### src/rtl/css_mcu0_el2_lsu_trigger_hit.sv
// ---------------------------------------------------------------------------
// css_mcu0_el2_lsu_trigger_hit
//
// Takes the LSU M-stage trigger matches and registers them into R. On the
// way it applies chain pairing on (0,1), (2,3), ... and kills the capture on
// a flush. It keeps sticky per-trigger hit status and turns each new R-stage
// hit into a held breakpoint-exception or debug-halt request toward dec. The
// request stays up until dec acknowledges it.
//
// Optional build macro: LSU_TRIG_HIT_CNT_EN adds saturating per-trigger hit
// counters on trig_hit_cnt_o.
//
// Ports:
//   clk_i                  core clock
//   rst_l_i                asynchronous active-low reset
//   lsu_trigger_match_m_i  raw per-trigger match, M stage
//   lsu_flush_m_i          kills the M-stage instruction (no capture)
//   lsu_stall_m_i          blocks M->R advance; R holds
//   trig_chain_i           chain bit per trigger (even indices used)
//   trig_action_i          0 = breakpoint exception, 1 = debug halt
//   mhit_clr_wr_i          CSR write clearing sticky bits
//   mhit_clr_mask_i        sticky bits to clear
//   exc_ack_i / halt_ack_i dec accepted the exception / halt request
//   lsu_trigger_hit_r_o    qualified hits in R
//   lsu_trig_exc_req_o     held breakpoint-exception request
//   lsu_trig_halt_req_o    held debug-halt request
//   trig_mhit_o            sticky hit status
//   lsu_trig_busy_o        a request is pending
//   trig_hit_cnt_o         per-trigger hit counters (LSU_TRIG_HIT_CNT_EN only)
// ---------------------------------------------------------------------------
module css_mcu0_el2_lsu_trigger_hit #(
  parameter int unsigned NUM_TRIG = 4,
  parameter int unsigned CNT_W    = 16
) (
  input  logic                rst_l_i,
  input  logic                clk_i,
  input  logic [NUM_TRIG-1:0] lsu_trigger_match_m_i,
  input  logic                lsu_flush_m_i,
  input  logic                lsu_stall_m_i,
  input  logic [NUM_TRIG-1:0] trig_chain_i,
  input  logic [NUM_TRIG-1:0] trig_action_i,
  input  logic                mhit_clr_wr_i,
  input  logic [NUM_TRIG-1:0] mhit_clr_mask_i,
  input  logic                exc_ack_i,
  input  logic                halt_ack_i,
  output logic [NUM_TRIG-1:0] lsu_trigger_hit_r_o,
  output logic                lsu_trig_exc_req_o,
  output logic                lsu_trig_halt_req_o,
  output logic [NUM_TRIG-1:0] trig_mhit_o,
  output logic                lsu_trig_busy_o
`ifdef LSU_TRIG_HIT_CNT_EN
  ,
  output logic [NUM_TRIG*CNT_W-1:0] trig_hit_cnt_o
`endif
);

  if ((NUM_TRIG % 2) != 0 || NUM_TRIG == 0) begin : g_bad_num_trig
    $error("NUM_TRIG must be a nonzero even number");
  end
  if (CNT_W == 0) begin : g_bad_cnt_w
    $error("CNT_W must be nonzero");
  end

  typedef enum logic [1:0] {StIdle, StExcPend, StHaltPend} state_e;

  state_e              state_q, state_d;
  logic [NUM_TRIG-1:0] qual_m;
  logic [NUM_TRIG-1:0] hit_q, hit_d;
  logic                new_q, new_d;
  logic [NUM_TRIG-1:0] mhit_q, mhit_d;
  logic [NUM_TRIG-1:0] clr_vec;
  logic [NUM_TRIG-1:0] evt_hits;
  logic                event_r;

  // Chain pairing: a chained pair fires only when both halves match.
  always_comb begin
    qual_m = lsu_trigger_match_m_i;
    for (int k = 0; k < int'(NUM_TRIG / 2); k++) begin
      if (trig_chain_i[2*k]) begin
        qual_m[2*k]   = lsu_trigger_match_m_i[2*k] & lsu_trigger_match_m_i[2*k+1];
        qual_m[2*k+1] = lsu_trigger_match_m_i[2*k] & lsu_trigger_match_m_i[2*k+1];
      end
    end
  end

  // Odd chain bits carry no meaning here.
  logic unused_chain_odd;
  always_comb begin
    unused_chain_odd = 1'b0;
    for (int k = 0; k < int'(NUM_TRIG / 2); k++) begin
      unused_chain_odd = unused_chain_odd ^ trig_chain_i[2*k+1];
    end
  end

  // R capture; new_q marks the single cycle a fresh nonzero load is visible so
  // a value held through a stall is never acted on twice.
  always_comb begin
    hit_d = hit_q;
    new_d = 1'b0;
    if (!lsu_stall_m_i) begin
      hit_d = qual_m & ~{NUM_TRIG{lsu_flush_m_i}};
      new_d = |hit_d;
    end
  end

  assign event_r  = new_q;
  assign evt_hits = hit_q & {NUM_TRIG{event_r}};
  assign clr_vec  = mhit_clr_mask_i & {NUM_TRIG{mhit_clr_wr_i}};

  // Set wins over clear on the same bit.
  assign mhit_d = (mhit_q & ~clr_vec) | evt_hits;

  always_comb begin
    state_d = state_q;
    unique case (state_q)
      StIdle: begin
        if (event_r) begin
          if (|(hit_q & trig_action_i)) state_d = StHaltPend;
          else                          state_d = StExcPend;
        end
      end
      StExcPend:  if (exc_ack_i)  state_d = StIdle;
      StHaltPend: if (halt_ack_i) state_d = StIdle;
      default:    state_d = StIdle;
    endcase
  end

  always_ff @(posedge clk_i or negedge rst_l_i) begin
    if (!rst_l_i) begin
      state_q <= StIdle;
      hit_q   <= '0;
      new_q   <= 1'b0;
      mhit_q  <= '0;
    end else begin
      state_q <= state_d;
      hit_q   <= hit_d;
      new_q   <= new_d;
      mhit_q  <= mhit_d;
    end
  end

  assign lsu_trigger_hit_r_o = hit_q;
  assign trig_mhit_o         = mhit_q;
  assign lsu_trig_exc_req_o  = (state_q == StExcPend);
  assign lsu_trig_halt_req_o = (state_q == StHaltPend);
  assign lsu_trig_busy_o     = (state_q != StIdle);

`ifdef LSU_TRIG_HIT_CNT_EN
  logic [CNT_W-1:0] cnt_q [NUM_TRIG];
  logic [CNT_W-1:0] cnt_d [NUM_TRIG];

  // Clear wins over increment; counters stick at all-ones.
  always_comb begin
    for (int i = 0; i < int'(NUM_TRIG); i++) begin
      cnt_d[i] = cnt_q[i];
      if (clr_vec[i]) begin
        cnt_d[i] = '0;
      end else if (evt_hits[i] && (cnt_q[i] != {CNT_W{1'b1}})) begin
        cnt_d[i] = cnt_q[i] + 1'b1;
      end
    end
  end

  always_ff @(posedge clk_i or negedge rst_l_i) begin
    if (!rst_l_i) begin
      for (int i = 0; i < int'(NUM_TRIG); i++) cnt_q[i] <= '0;
    end else begin
      for (int i = 0; i < int'(NUM_TRIG); i++) cnt_q[i] <= cnt_d[i];
    end
  end

  for (genvar g = 0; g < int'(NUM_TRIG); g++) begin : g_cnt_out
    assign trig_hit_cnt_o[g*CNT_W +: CNT_W] = cnt_q[g];
  end
`endif

endmodule

### config.mk
export PLATFORM = asap7
export DESIGN_NAME = css_mcu0_el2_lsu_trigger_hit
export DESIGN_NICKNAME = d
export VERILOG_FILES = /design/src/rtl/css_mcu0_el2_lsu_trigger_hit.sv
export SDC_FILE = /design/constraint.sdc
export NUM_CORES = 1
export LEC_CHECK = 0
export ABC_AREA = 0
export BUFFER_PORTS_ARGS = -buffer_cell BUFx2_ASAP7_75t_R
export CORE_MARGIN = 1
export CORE_UTILIZATION = 35
export CORNER = BC
export CTS_CLUSTER_SIZE = 16
export DETAILED_ROUTE_END_ITERATION = 6
export PLACE_DENSITY = 0.67
export SLEW_MARGIN = 5
export SYNTH_ARGS = -nofsm -noshare
export SYNTH_HDL_FRONTEND = slang
export SYNTH_SLANG_ARGS = --single-unit
### constraint.sdc
# times in ps, capacitances in fF
create_clock -name clk_i -period 105 [get_ports clk_i]
set_input_delay 5.25 -clock clk_i [delete_from_list [all_inputs] [get_ports clk_i]]
set_output_delay 5.25 -clock clk_i [all_outputs]
set_load 2 [all_outputs]
### asap7_excerpts/config.mk
# Excerpt of asap7/config.mk
# A value set with ?= is a default, which the design's own settings replace.
export DONT_USE_CELLS          = *x1p*_ASAP7* *xp*_ASAP7*
export DONT_USE_CELLS          += SDF* ICG*
export IO_PLACER_H             ?= M4
export IO_PLACER_V             ?= M5
export MIN_ROUTING_LAYER       ?= M2
export MIN_CLK_ROUTING_LAYER   ?= M4
export MAX_ROUTING_LAYER       ?= M7
### asap7_excerpts/tech.lef
# Excerpt of asap7/lef/asap7_tech_1x_201209.lef
LAYER M1
  TYPE ROUTING ;
  DIRECTION VERTICAL ;
  PITCH 0.036 ;
  WIDTH 0.018 ;
END M1
LAYER M2
  TYPE ROUTING ;
  DIRECTION HORIZONTAL ;
  WIDTH 0.018 ;
  PITCH 0.045 0.036 ;
END M2
LAYER M3
  TYPE ROUTING ;
  DIRECTION VERTICAL ;
  PITCH 0.036 ;
  WIDTH 0.018 ;
END M3
LAYER M4
  TYPE ROUTING ;
  DIRECTION HORIZONTAL ;
  PITCH 0.048 ;
  WIDTH 0.024 ;
END M4
LAYER M5
  TYPE ROUTING ;
  DIRECTION VERTICAL ;
  PITCH 0.048 ;
  WIDTH 0.024 ;
END M5
LAYER M6
  TYPE ROUTING ;
  DIRECTION HORIZONTAL ;
  PITCH 0.064 ;
  WIDTH 0.032 ;
END M6
LAYER M7
  TYPE ROUTING ;
  DIRECTION VERTICAL ;
  PITCH 0.064 ;
  WIDTH 0.032 ;
  TYPE ROUTING ;
  DIRECTION VERTICAL ;
END M7
# Excerpt of asap7/lef/asap7sc7p5t_28_R_1x_220121a.lef
SITE asap7sc7p5t
  CLASS CORE ;
  SIZE 0.054 BY 0.270 ;
END asap7sc7p5t
### asap7_excerpts/setRC.tcl
# Excerpt of asap7/setRC.tcl
# Resistance in kohm and capacitance in fF, per um of wire. Final timing uses extracted values instead.
set_layer_rc -layer M2 -resistance 4.62311E-02 -capacitance 1.84542E-01
set_layer_rc -layer M3 -resistance 3.63251E-02 -capacitance 1.53955E-01
set_layer_rc -layer M4 -resistance 2.03083E-02 -capacitance 1.89434E-01
set_layer_rc -layer M5 -resistance 1.93005E-02 -capacitance 1.71593E-01
set_layer_rc -layer M6 -resistance 1.18619E-02 -capacitance 1.76146E-01
set_layer_rc -layer M7 -resistance 1.25311E-02 -capacitance 1.47030E-01
set_wire_rc -signal -resistance 3.23151E-02 -capacitance 1.73323E-01
set_wire_rc -clock -resistance 5.13971E-02 -capacitance 1.44549E-01
### asap7_excerpts/cells.lib
/* Parts of the Liberty data used for synthesis and timing (excerpt, values as in the source). It
   holds, for a selection of cell families, the type with the most instances after synthesis. Some
   cells of the worst setup path after synthesis are included. Some of that path's arcs have their
   delay table, with only the index points near the path's slews and loads. Where several tables fit
   an arc's edges, the slowest sets its delay; tables that set no delay on this path are left out.
   All files have the units and conditions of the first. Everything else is left out. */
/* asap7/lib/NLDM/asap7sc7p5t_AO_RVT_FF_nldm_211120.lib.gz */
library (asap7sc7p5t_AO_RVT_FF_nldm_211120) {
  delay_model : table_lookup;
  capacitive_load_unit (1,ff);
  leakage_power_unit : "1pW";
  time_unit : "1ps";
  voltage_unit : "1V";
  nom_temperature : 0;
  nom_voltage : 0.77;
  operating_conditions (PVT_0P77V_0C) {
    process : 1;
    temperature : 0;
    voltage : 0.77;
  }
  lu_table_template (delay_template_7x7_x1) {
    variable_1 : input_net_transition;
    variable_2 : total_output_net_capacitance;
  }
  cell (AO21x1_ASAP7_75t_R) {
    area : 0.08748;
    leakage_power () {
      value : 82.0151;
    }
    pin (Y) {
      direction : output;
      function : "(A1 * A2) + (B)";
      max_capacitance : 46.08;
    }
    pin (A1) {
      direction : input;
      capacitance : 0.620008;
      rise_capacitance : 0.620008;
      fall_capacitance : 0.611597;
    }
    pin (A2) {
      direction : input;
      capacitance : 0.634173;
      rise_capacitance : 0.634173;
      fall_capacitance : 0.634001;
    }
    pin (B) {
      direction : input;
      capacitance : 0.634463;
      rise_capacitance : 0.626818;
      fall_capacitance : 0.634463;
    }
  }
  cell (AO221x1_ASAP7_75t_R) {
    area : 0.1458;
    pin (Y) {
      direction : output;
      function : "(A1 * A2) + (B1 * B2) + (C)";
      max_capacitance : 46.08;
      timing () {
        related_pin : "C";
        timing_sense : positive_unate;
        timing_type : combinational;
        when : "(A1 * !A2 * B1 * !B2)";
        cell_fall (delay_template_7x7_x1) {
          index_1 ("5, 10");
          index_2 ("0.72, 1.44");
          values ( \
            "20.9785, 23.5442", \
            "22.1031, 24.6781" \
          );
        }
      }
    }
    pin (A1) {
      direction : input;
      capacitance : 0.524398;
      rise_capacitance : 0.51688;
      fall_capacitance : 0.524398;
    }
    pin (A2) {
      direction : input;
      capacitance : 0.490212;
      rise_capacitance : 0.487368;
      fall_capacitance : 0.490212;
    }
    pin (B1) {
      direction : input;
      capacitance : 0.570435;
      rise_capacitance : 0.570421;
      fall_capacitance : 0.570435;
    }
    pin (B2) {
      direction : input;
      capacitance : 0.537586;
      rise_capacitance : 0.537586;
      fall_capacitance : 0.532511;
    }
    pin (C) {
      direction : input;
      capacitance : 0.534412;
      rise_capacitance : 0.526688;
      fall_capacitance : 0.534412;
    }
  }
  cell (AO22x2_ASAP7_75t_R) {
    area : 0.1458;
    pin (Y) {
      direction : output;
      function : "(A1 * A2) + (B1 * B2)";
      max_capacitance : 92.16;
      timing () {
        related_pin : "A1";
        timing_sense : positive_unate;
        timing_type : combinational;
        when : "(A2 * !B1 * B2)";
        cell_fall (delay_template_7x7_x1) {
          index_1 ("10, 20");
          index_2 ("1.44, 2.88");
          values ( \
            "20.4851, 23.0112", \
            "22.8872, 25.4005" \
          );
        }
      }
    }
    pin (A1) {
      direction : input;
      capacitance : 0.572704;
      rise_capacitance : 0.572704;
      fall_capacitance : 0.572347;
    }
    pin (A2) {
      direction : input;
      capacitance : 0.622443;
      rise_capacitance : 0.615006;
      fall_capacitance : 0.622443;
    }
    pin (B1) {
      direction : input;
      capacitance : 0.609381;
      rise_capacitance : 0.609381;
      fall_capacitance : 0.601837;
    }
    pin (B2) {
      direction : input;
      capacitance : 0.648766;
      rise_capacitance : 0.648766;
      fall_capacitance : 0.64873;
    }
  }
  cell (AO32x1_ASAP7_75t_R) {
    area : 0.11664;
    pin (Y) {
      direction : output;
      function : "(A1 * A2 * A3) + (B1 * B2)";
      max_capacitance : 46.08;
      timing () {
        related_pin : "B1";
        timing_sense : positive_unate;
        timing_type : combinational;
        when : "(A1 * A2 * !A3 * B2)";
        cell_fall (delay_template_7x7_x1) {
          index_1 ("5, 10, 20");
          index_2 ("0.72, 1.44, 2.88");
          values ( \
            "20.4311, 22.8672, 26.9813", \
            "21.7358, 24.1981, 28.2935", \
            "24.8288, 27.2882, 31.3918" \
          );
        }
      }
    }
    pin (A1) {
      direction : input;
      capacitance : 0.555933;
      rise_capacitance : 0.551033;
      fall_capacitance : 0.555933;
    }
    pin (A2) {
      direction : input;
      capacitance : 0.469737;
      rise_capacitance : 0.469737;
      fall_capacitance : 0.466388;
    }
    pin (A3) {
      direction : input;
      capacitance : 0.517448;
      rise_capacitance : 0.517448;
      fall_capacitance : 0.513832;
    }
    pin (B1) {
      direction : input;
      capacitance : 0.485909;
      rise_capacitance : 0.485159;
      fall_capacitance : 0.485909;
    }
    pin (B2) {
      direction : input;
      capacitance : 0.443089;
      rise_capacitance : 0.443089;
      fall_capacitance : 0.437955;
    }
  }
}
/* asap7/lib/NLDM/asap7sc7p5t_INVBUF_RVT_FF_nldm_220122.lib.gz */
library (asap7sc7p5t_INVBUF_RVT_FF_nldm_211120) {
  lu_table_template (delay_template_7x7_x1) {
    variable_1 : input_net_transition;
    variable_2 : total_output_net_capacitance;
  }
  cell (INVx1_ASAP7_75t_R) {
    area : 0.04374;
    leakage_power () {
      value : 32.6162;
    }
    pin (Y) {
      direction : output;
      function : "!A";
      max_capacitance : 46.08;
    }
    pin (A) {
      direction : input;
      capacitance : 0.683716;
      rise_capacitance : 0.683678;
      fall_capacitance : 0.683716;
    }
  }
  cell (INVx4_ASAP7_75t_R) {
    area : 0.08748;
    pin (Y) {
      direction : output;
      function : "!A";
      max_capacitance : 184.32;
      timing () {
        related_pin : "A";
        timing_sense : negative_unate;
        timing_type : combinational;
        cell_fall (delay_template_7x7_x1) {
          index_1 ("10, 20, 40");
          index_2 ("2.88, 5.76");
          values ( \
            "5.67323, 7.83062", \
            "7.1301, 9.94438", \
            "8.92144, 12.7233" \
          );
        }
      }
    }
    pin (A) {
      direction : input;
      capacitance : 2.5933;
      rise_capacitance : 2.5933;
      fall_capacitance : 2.58961;
    }
  }
}
/* asap7/lib/NLDM/asap7sc7p5t_OA_RVT_FF_nldm_211120.lib.gz */
library (asap7sc7p5t_OA_RVT_FF_nldm_211120) {
  cell (OA211x2_ASAP7_75t_R) {
    area : 0.11664;
    leakage_power () {
      value : 109.87;
    }
    pin (Y) {
      direction : output;
      function : "(A1 * B * C) + (A2 * B * C)";
      max_capacitance : 92.16;
    }
    pin (A1) {
      direction : input;
      capacitance : 0.541166;
      rise_capacitance : 0.536639;
      fall_capacitance : 0.541166;
    }
    pin (A2) {
      direction : input;
      capacitance : 0.570419;
      rise_capacitance : 0.570067;
      fall_capacitance : 0.570419;
    }
    pin (B) {
      direction : input;
      capacitance : 0.437017;
      rise_capacitance : 0.437017;
      fall_capacitance : 0.430291;
    }
    pin (C) {
      direction : input;
      capacitance : 0.447261;
      rise_capacitance : 0.447261;
      fall_capacitance : 0.439142;
    }
  }
}
/* asap7/lib/NLDM/asap7sc7p5t_SIMPLE_RVT_FF_nldm_211120.lib.gz */
library (asap7sc7p5t_SIMPLE_RVT_FF_nldm_250407) {
  cell (AND2x2_ASAP7_75t_R) {
    area : 0.08748;
    cell_leakage_power : 91.3895;
    leakage_power () {
      value : 91.3895;
    }
    pin (Y) {
      direction : output;
      function : "(A * B)";
      max_capacitance : 92.16;
    }
    pin (A) {
      direction : input;
      capacitance : 0.565527;
      rise_capacitance : 0.565527;
      fall_capacitance : 0.554236;
    }
    pin (B) {
      direction : input;
      capacitance : 0.577011;
      rise_capacitance : 0.576139;
      fall_capacitance : 0.577011;
    }
  }
}
/* asap7/lib/NLDM/asap7sc7p5t_SEQ_RVT_FF_nldm_220123.lib */
library (asap7sc7p5t_SEQ_RVT_FF_nldm_220123) {
  lu_table_template (delay_template_7x7) {
    variable_1 : input_net_transition;
    variable_2 : total_output_net_capacitance;
  }
  cell (DFFASRHQNx1_ASAP7_75t_R) {
    area : 0.37908;
    leakage_power () {
      value : 190.671;
    }
    pin (QN) {
      direction : output;
      function : "IQN";
      max_capacitance : 46.08;
      timing () {
        related_pin : "CLK";
        timing_sense : non_unate;
        timing_type : rising_edge;
        cell_rise (delay_template_7x7) {
          index_1 ("5, 10");
          index_2 ("2.88, 5.76, 11.52");
          values ( \
            "46.3054, 55.9834, 72.4464", \
            "47.8334, 57.5094, 74.0094" \
          );
        }
      }
    }
    pin (CLK) {
      direction : input;
      capacitance : 0.503152;
      rise_capacitance : 0.503152;
      fall_capacitance : 0.502958;
    }
    pin (D) {
      direction : input;
      capacitance : 0.623429;
      rise_capacitance : 0.623429;
      fall_capacitance : 0.620511;
    }
    pin (RESETN) {
      direction : input;
      capacitance : 0.802909;
      rise_capacitance : 0.802909;
      fall_capacitance : 0.800303;
    }
    pin (SETN) {
      direction : input;
      capacitance : 1.16446;
      rise_capacitance : 1.16211;
      fall_capacitance : 1.16446;
    }
    ff (IQN,IQNN) {
      clear : "!SETN";
      clocked_on : "CLK";
      next_state : "!D";
      preset : "!RESETN";
    }
  }
}
Use of the excerpt's cells after synthesis
{"cell_type": "INVx1", "count": 14, "total_area_um2": 0.612}
{"cell_type": "DFFASRHQNx1", "count": 11, "total_area_um2": 4.170}
{"cell_type": "AO21x1", "count": 8, "total_area_um2": 0.700}
{"cell_type": "OA211x2", "count": 4, "total_area_um2": 0.467}
{"cell_type": "AND2x2", "count": 4, "total_area_um2": 0.350}
{"cell_type": "AO32x1", "count": 2, "total_area_um2": 0.233}
{"cell_type": "AO221x1", "count": 1, "total_area_um2": 0.146}
{"cell_type": "AO22x2", "count": 1, "total_area_um2": 0.146}
{"cell_type": "INVx4", "count": 1, "total_area_um2": 0.087}
{"cell_type": "other types (9)", "count": 14, "total_area_um2": 1.487}
{"cell_type": "total", "count": 60, "total_area_um2": 8.398}

Slew, load and delay along the worst setup path after synthesis
No wires, ideal clock.
{"block": "synth_launch", "kind": "flip-flop to flip-flop", "launch_clk_at_ps": 0.0}
{"cell_type": "DFFASRHQNx1", "pins": "CLK -> QN", "edges": "rise -> rise", "in_slew_ps": 0.0, "fanout": 2, "load_cap_fF": 3.83, "arc_delay_ps": 48.0, "out_arrival_ps": 48.0}
{"cell_type": "INVx4", "pins": "A -> Y", "edges": "rise -> fall", "in_slew_ps": 32.9, "fanout": 3, "load_cap_fF": 3.13, "arc_delay_ps": 8.6, "out_arrival_ps": 56.6}
{"cell_type": "AO22x2", "pins": "A1 -> Y", "edges": "fall -> fall", "in_slew_ps": 10.7, "fanout": 2, "load_cap_fF": 1.49, "arc_delay_ps": 20.7, "out_arrival_ps": 77.3}
{"cell_type": "AO221x1", "pins": "C -> Y", "edges": "fall -> fall", "in_slew_ps": 8.5, "fanout": 1, "load_cap_fF": 0.49, "arc_delay_ps": 20.9, "out_arrival_ps": 98.2}
{"cell_type": "AO32x1", "pins": "B1 -> Y", "edges": "fall -> fall", "in_slew_ps": 7.8, "fanout": 1, "load_cap_fF": 0.62, "arc_delay_ps": 20.8, "out_arrival_ps": 119.0}
{"block": "synth_capture", "arrival_time_ps": 119.0, "required_time_ps": 99.3, "path_slack_ps": -19.8}

==> flow_metrics.py <==
metrics = {
    "timing": {
        "post-route-period-util_pct": 123,
        "slew_violations": 0,
        "rsz0062_at_grt": "yes",
        "slew_headroom_pct": 88.8,
        "fmax_mhz": 7750,
        "clock_skew_ps": 1.74,
        "setup_slack_ps": -24.1,
        "hold_viol": 0,
        "setup_viol": 11,
        "timing.final.crit_period_ps": 129,
        "worst_pin_slew_ps": 35.9,
    },
    "cells_and_area": {
        "layout_commonest_cell": "BUFx2",
        "finalNetCount": 160,
        "nFillCells": 117,
        "seq_area_sq_um": 4.17,
        "num_antenna_cells": 0,
        "final-instance-count-excl-fill": 170,
        "multi_input_area_sq_um": 3.51,
        "utilization_pct": 71.3,
        "post-route-cell-area_sq_um": 15.9,
        "layout-area-overhead-vs-synth_pct": 89.4,
        "drive_gt1_share_pct": 61.0,
        "final_cell_mix": "BUFx2, BUFx3, INVx1, DFFASRHQNx1, TIEHIx1",
    },
    "critical_path": {
        "reg2reg_slack_ps": -22,
        "arrival_ps": 124,
        "cp_slowest_cell": "DFFASRHQNx1",
        "r2r_end": "state_q[1]",
        "rr_startpoint": "lsu_trigger_hit_r_o[1]",
        "worst-setup-path-type": "register to output pin",
        "reg2reg_depth": 4,
        "worstSetupStartpointType": "register",
        "cp_slowest_stage_delay_ps": 50,
        "critPathTopFamily": "flip-flops",
        "cp.depth": 3,
        "crit_fanout": 3,
        "crit_start": "state_q[1]",
        "endpoint": "lsu_trig_exc_req_o",
        "worstSetupEndpointType": "output pin",
        "cp.buffers_inverters": 2,
        "path_cells": "BUFx3, AND2x4, BUFx6f",
        "worstPathRequired_ps": 100,
    },
    "synthesis": {
        "avgSynthCellArea_sq_um": 0.140,
        "yosys.area.top_type": "DFFASRHQNx1",
        "syn_area_sq_um": 8.40,
        "synth-seq-area-share_pct": 49.7,
        "yosysUniqueCellTypes": 18,
        "ys_warn_count": 1,
        "synth-seq-cells": 11,
        "synth_top_cell_area_share_pct": 49.7,
        "yosys-top-cells-area": "DFFASRHQNx1, AO21x1, INVx1",
        "synth_cells": 60,
    },
    "run_status": {
        "status": "finished with violations",
        "failed_checks": "negative setup slack",
    },
    "routing": {
        "wirelength_um": 200,
        "wl_m3_um": 96,
        "m2Wirelength_um": 66,
        "dr.pass1.iters": 3,
        "viasPerCell": 4.68,
        "ant_nets": 0,
        "drc_errors": 0,
        "wl_m4_um": 23,
        "wire_per_inst_um": 1.18,
        "first_iter_violations": 12,
        "vias": 796,
    },
    "global_routing": {
        "overflow": 0,
        "grt_pass1_wl_um": 338,
        "grt_util_all_layers_pct": 5.60,
        "grt_pass1_vias": 815,
        "grt_max_degree": 12,
    },
    "placed_design": {
        "place_hpwl_um": 151,
        "place_area_sq_um": 12.9,
        "gp_congestion": 0.476,
        "io_buffers": 31,
        "dp_cells": 144,
    },
    "die": {
        "row_count": 17,
        "io_pins": 34,
        "die-width_um": 6.90,
        "start_util_pct": 37.6,
        "dieArea_sq_um": 47.6,
        "core_area_sq_um": 22.3,
        "fp.dieH_um": 6.90,
    },
    "power_and_ir_drop": {
        "power.density_nw_per_um2": 29800,
        "cellLeakagePower_nw": 9.04,
        "vdd_drop_max_uv": 12500,
    },
    "clock_tree": {
        "cts_tree": "built",
        "clk_pin_slew_worst_paths_ps": 16,
        "ctsRootBufferMaster": "BUFx2",
        "cts_made_buffers": 3,
        "cts_sinks": 11,
        "clk_path_buf_depth": 2,
        "insertion_delay_ps": 30,
        "htree_num_levels": 1,
    },
    "run": {
        "max_cap_violations": 0,
    },
    "worst_hold_path": {
        "hold_class": "input port to register",
        "min_path_cells": 3,
    },
}
-- layer usage --
layer | share of wire [%] | up-vias | global-route usage [%]
M7 | 0 | - | 0
M6 | 0 | 0 | 0
M5 | 7.0 | 0 | 4.03
M4 | 12 | 14 | 3.09
M3 | 48 | 37 | 11.2
M2 | 33 | 406 | 9.25
M1 | - | 339 | -
-- how the worst min path moves through the flow --
stage / from / to / slack (ps)
final: lsu_stall_m_i / lsu_trigger_hit_r_o[0] / 5
after global routing: lsu_trigger_match_m_i[1] / event_r / 4
after CTS: mhit_clr_wr_i / trig_mhit_o[3] / 4
after detailed placement: rst_l_i / trig_mhit_o[2] / 10
after global placement: rst_l_i / trig_mhit_o[1] / 10
after floorplan: rst_l_i / event_r / -12
-- final cells by class --
| class | instances | share of cell area [%] |
|---|---|---|
| timing repair buffer | 63 | 34.6 |
| sequential | 11 | 26.2 |
| multi-input combinational | 31 | 22.1 |
| tap | 34 | 6.23 |
| inverter | 16 | 5.04 |
| tie | 11 | 3.02 |
| clock buffer | 4 | 2.84 |
-- cell usage after synthesis --
cell,instances
INVx1,14
DFFASRHQNx1,11
AO21x1,8
AND2x2,4
OA211x2,4
OAI21x1,4
AO32x1,2
MAJx2,2
NOR2x1,2
AO221x1,1
AO22x2,1
AOI221x1,1
BUFx2,1
INVx3,1
INVx4,1
NAND2x1,1
OA21x2,1
TIEHIx1,1
-- where the power goes --
part / switching [W] / internal (W) / leakage (nW)
Clock: 0.0000583 / 0.000102 / 0.359
Combinational: 0.0000690 / 0.000108 / 7.52
Sequential: 0.0000120 / 0.000124 / 1.16
-- worst reg2reg max path, stage delays in order, from the launching register on --
cell and delay [ps]:
DFFASRHQNx1 52, INVx4 9, AO22x2 19, AO221x1 16, AO32x1 18
-- sequential cells by signal, summed over array words and instances, names as in the netlist --
| register | cells |
|---|---|
| event_r | 1 |
| lsu_trigger_hit_r_o | 4 |
| state_q | 2 |
| trig_mhit_o | 4 |
-- metrics by stage --
| stage | setup TNS [ps] | total power, W | hold slack (ps) | setup WS (ps) |
|---|---|---|---|---|
| after floorplan | -34.2 | 0.000202 | -11.7 | -19.2 |
| after global placement | -30.2 | 0.000264 | 10.1 | -16.1 |
| after detailed placement | -32.8 | 0.000265 | 9.98 | -17.7 |
| after CTS | -164 | 0.000466 | 4.18 | -24.6 |
| after global routing | -224 | 0.000489 | 4.19 | -27.3 |
| final | -181 | 0.000474 | 5.07 | -24.1 |
-- timing repair --
| action | CTS | global route |
|---|---|---|
| gates resized for setup | 21 | 6 |
| setup endpoints to repair | 11 | 15 |
| setup buffers | 2 | 3 |
| hold buffers | 17 | 0 |
| endpoints found under the hold margin | 22 | 0 |
| pin swaps | 2 | 0 |
-- logic make-up after synthesis --
family | count (synthesis) | share of synthesized area [%]
AOI/OAI and AO/OA | 22 | 29.3
buffers and inverters | 17 | 10.1
DFF | 11 | 49.7
and+or+nand+nor | 7 | 7.29
adders and majority gates | 2 | 3.13
other | 1 | 0.521
Note: power is estimated with default switching activity, not from simulation.
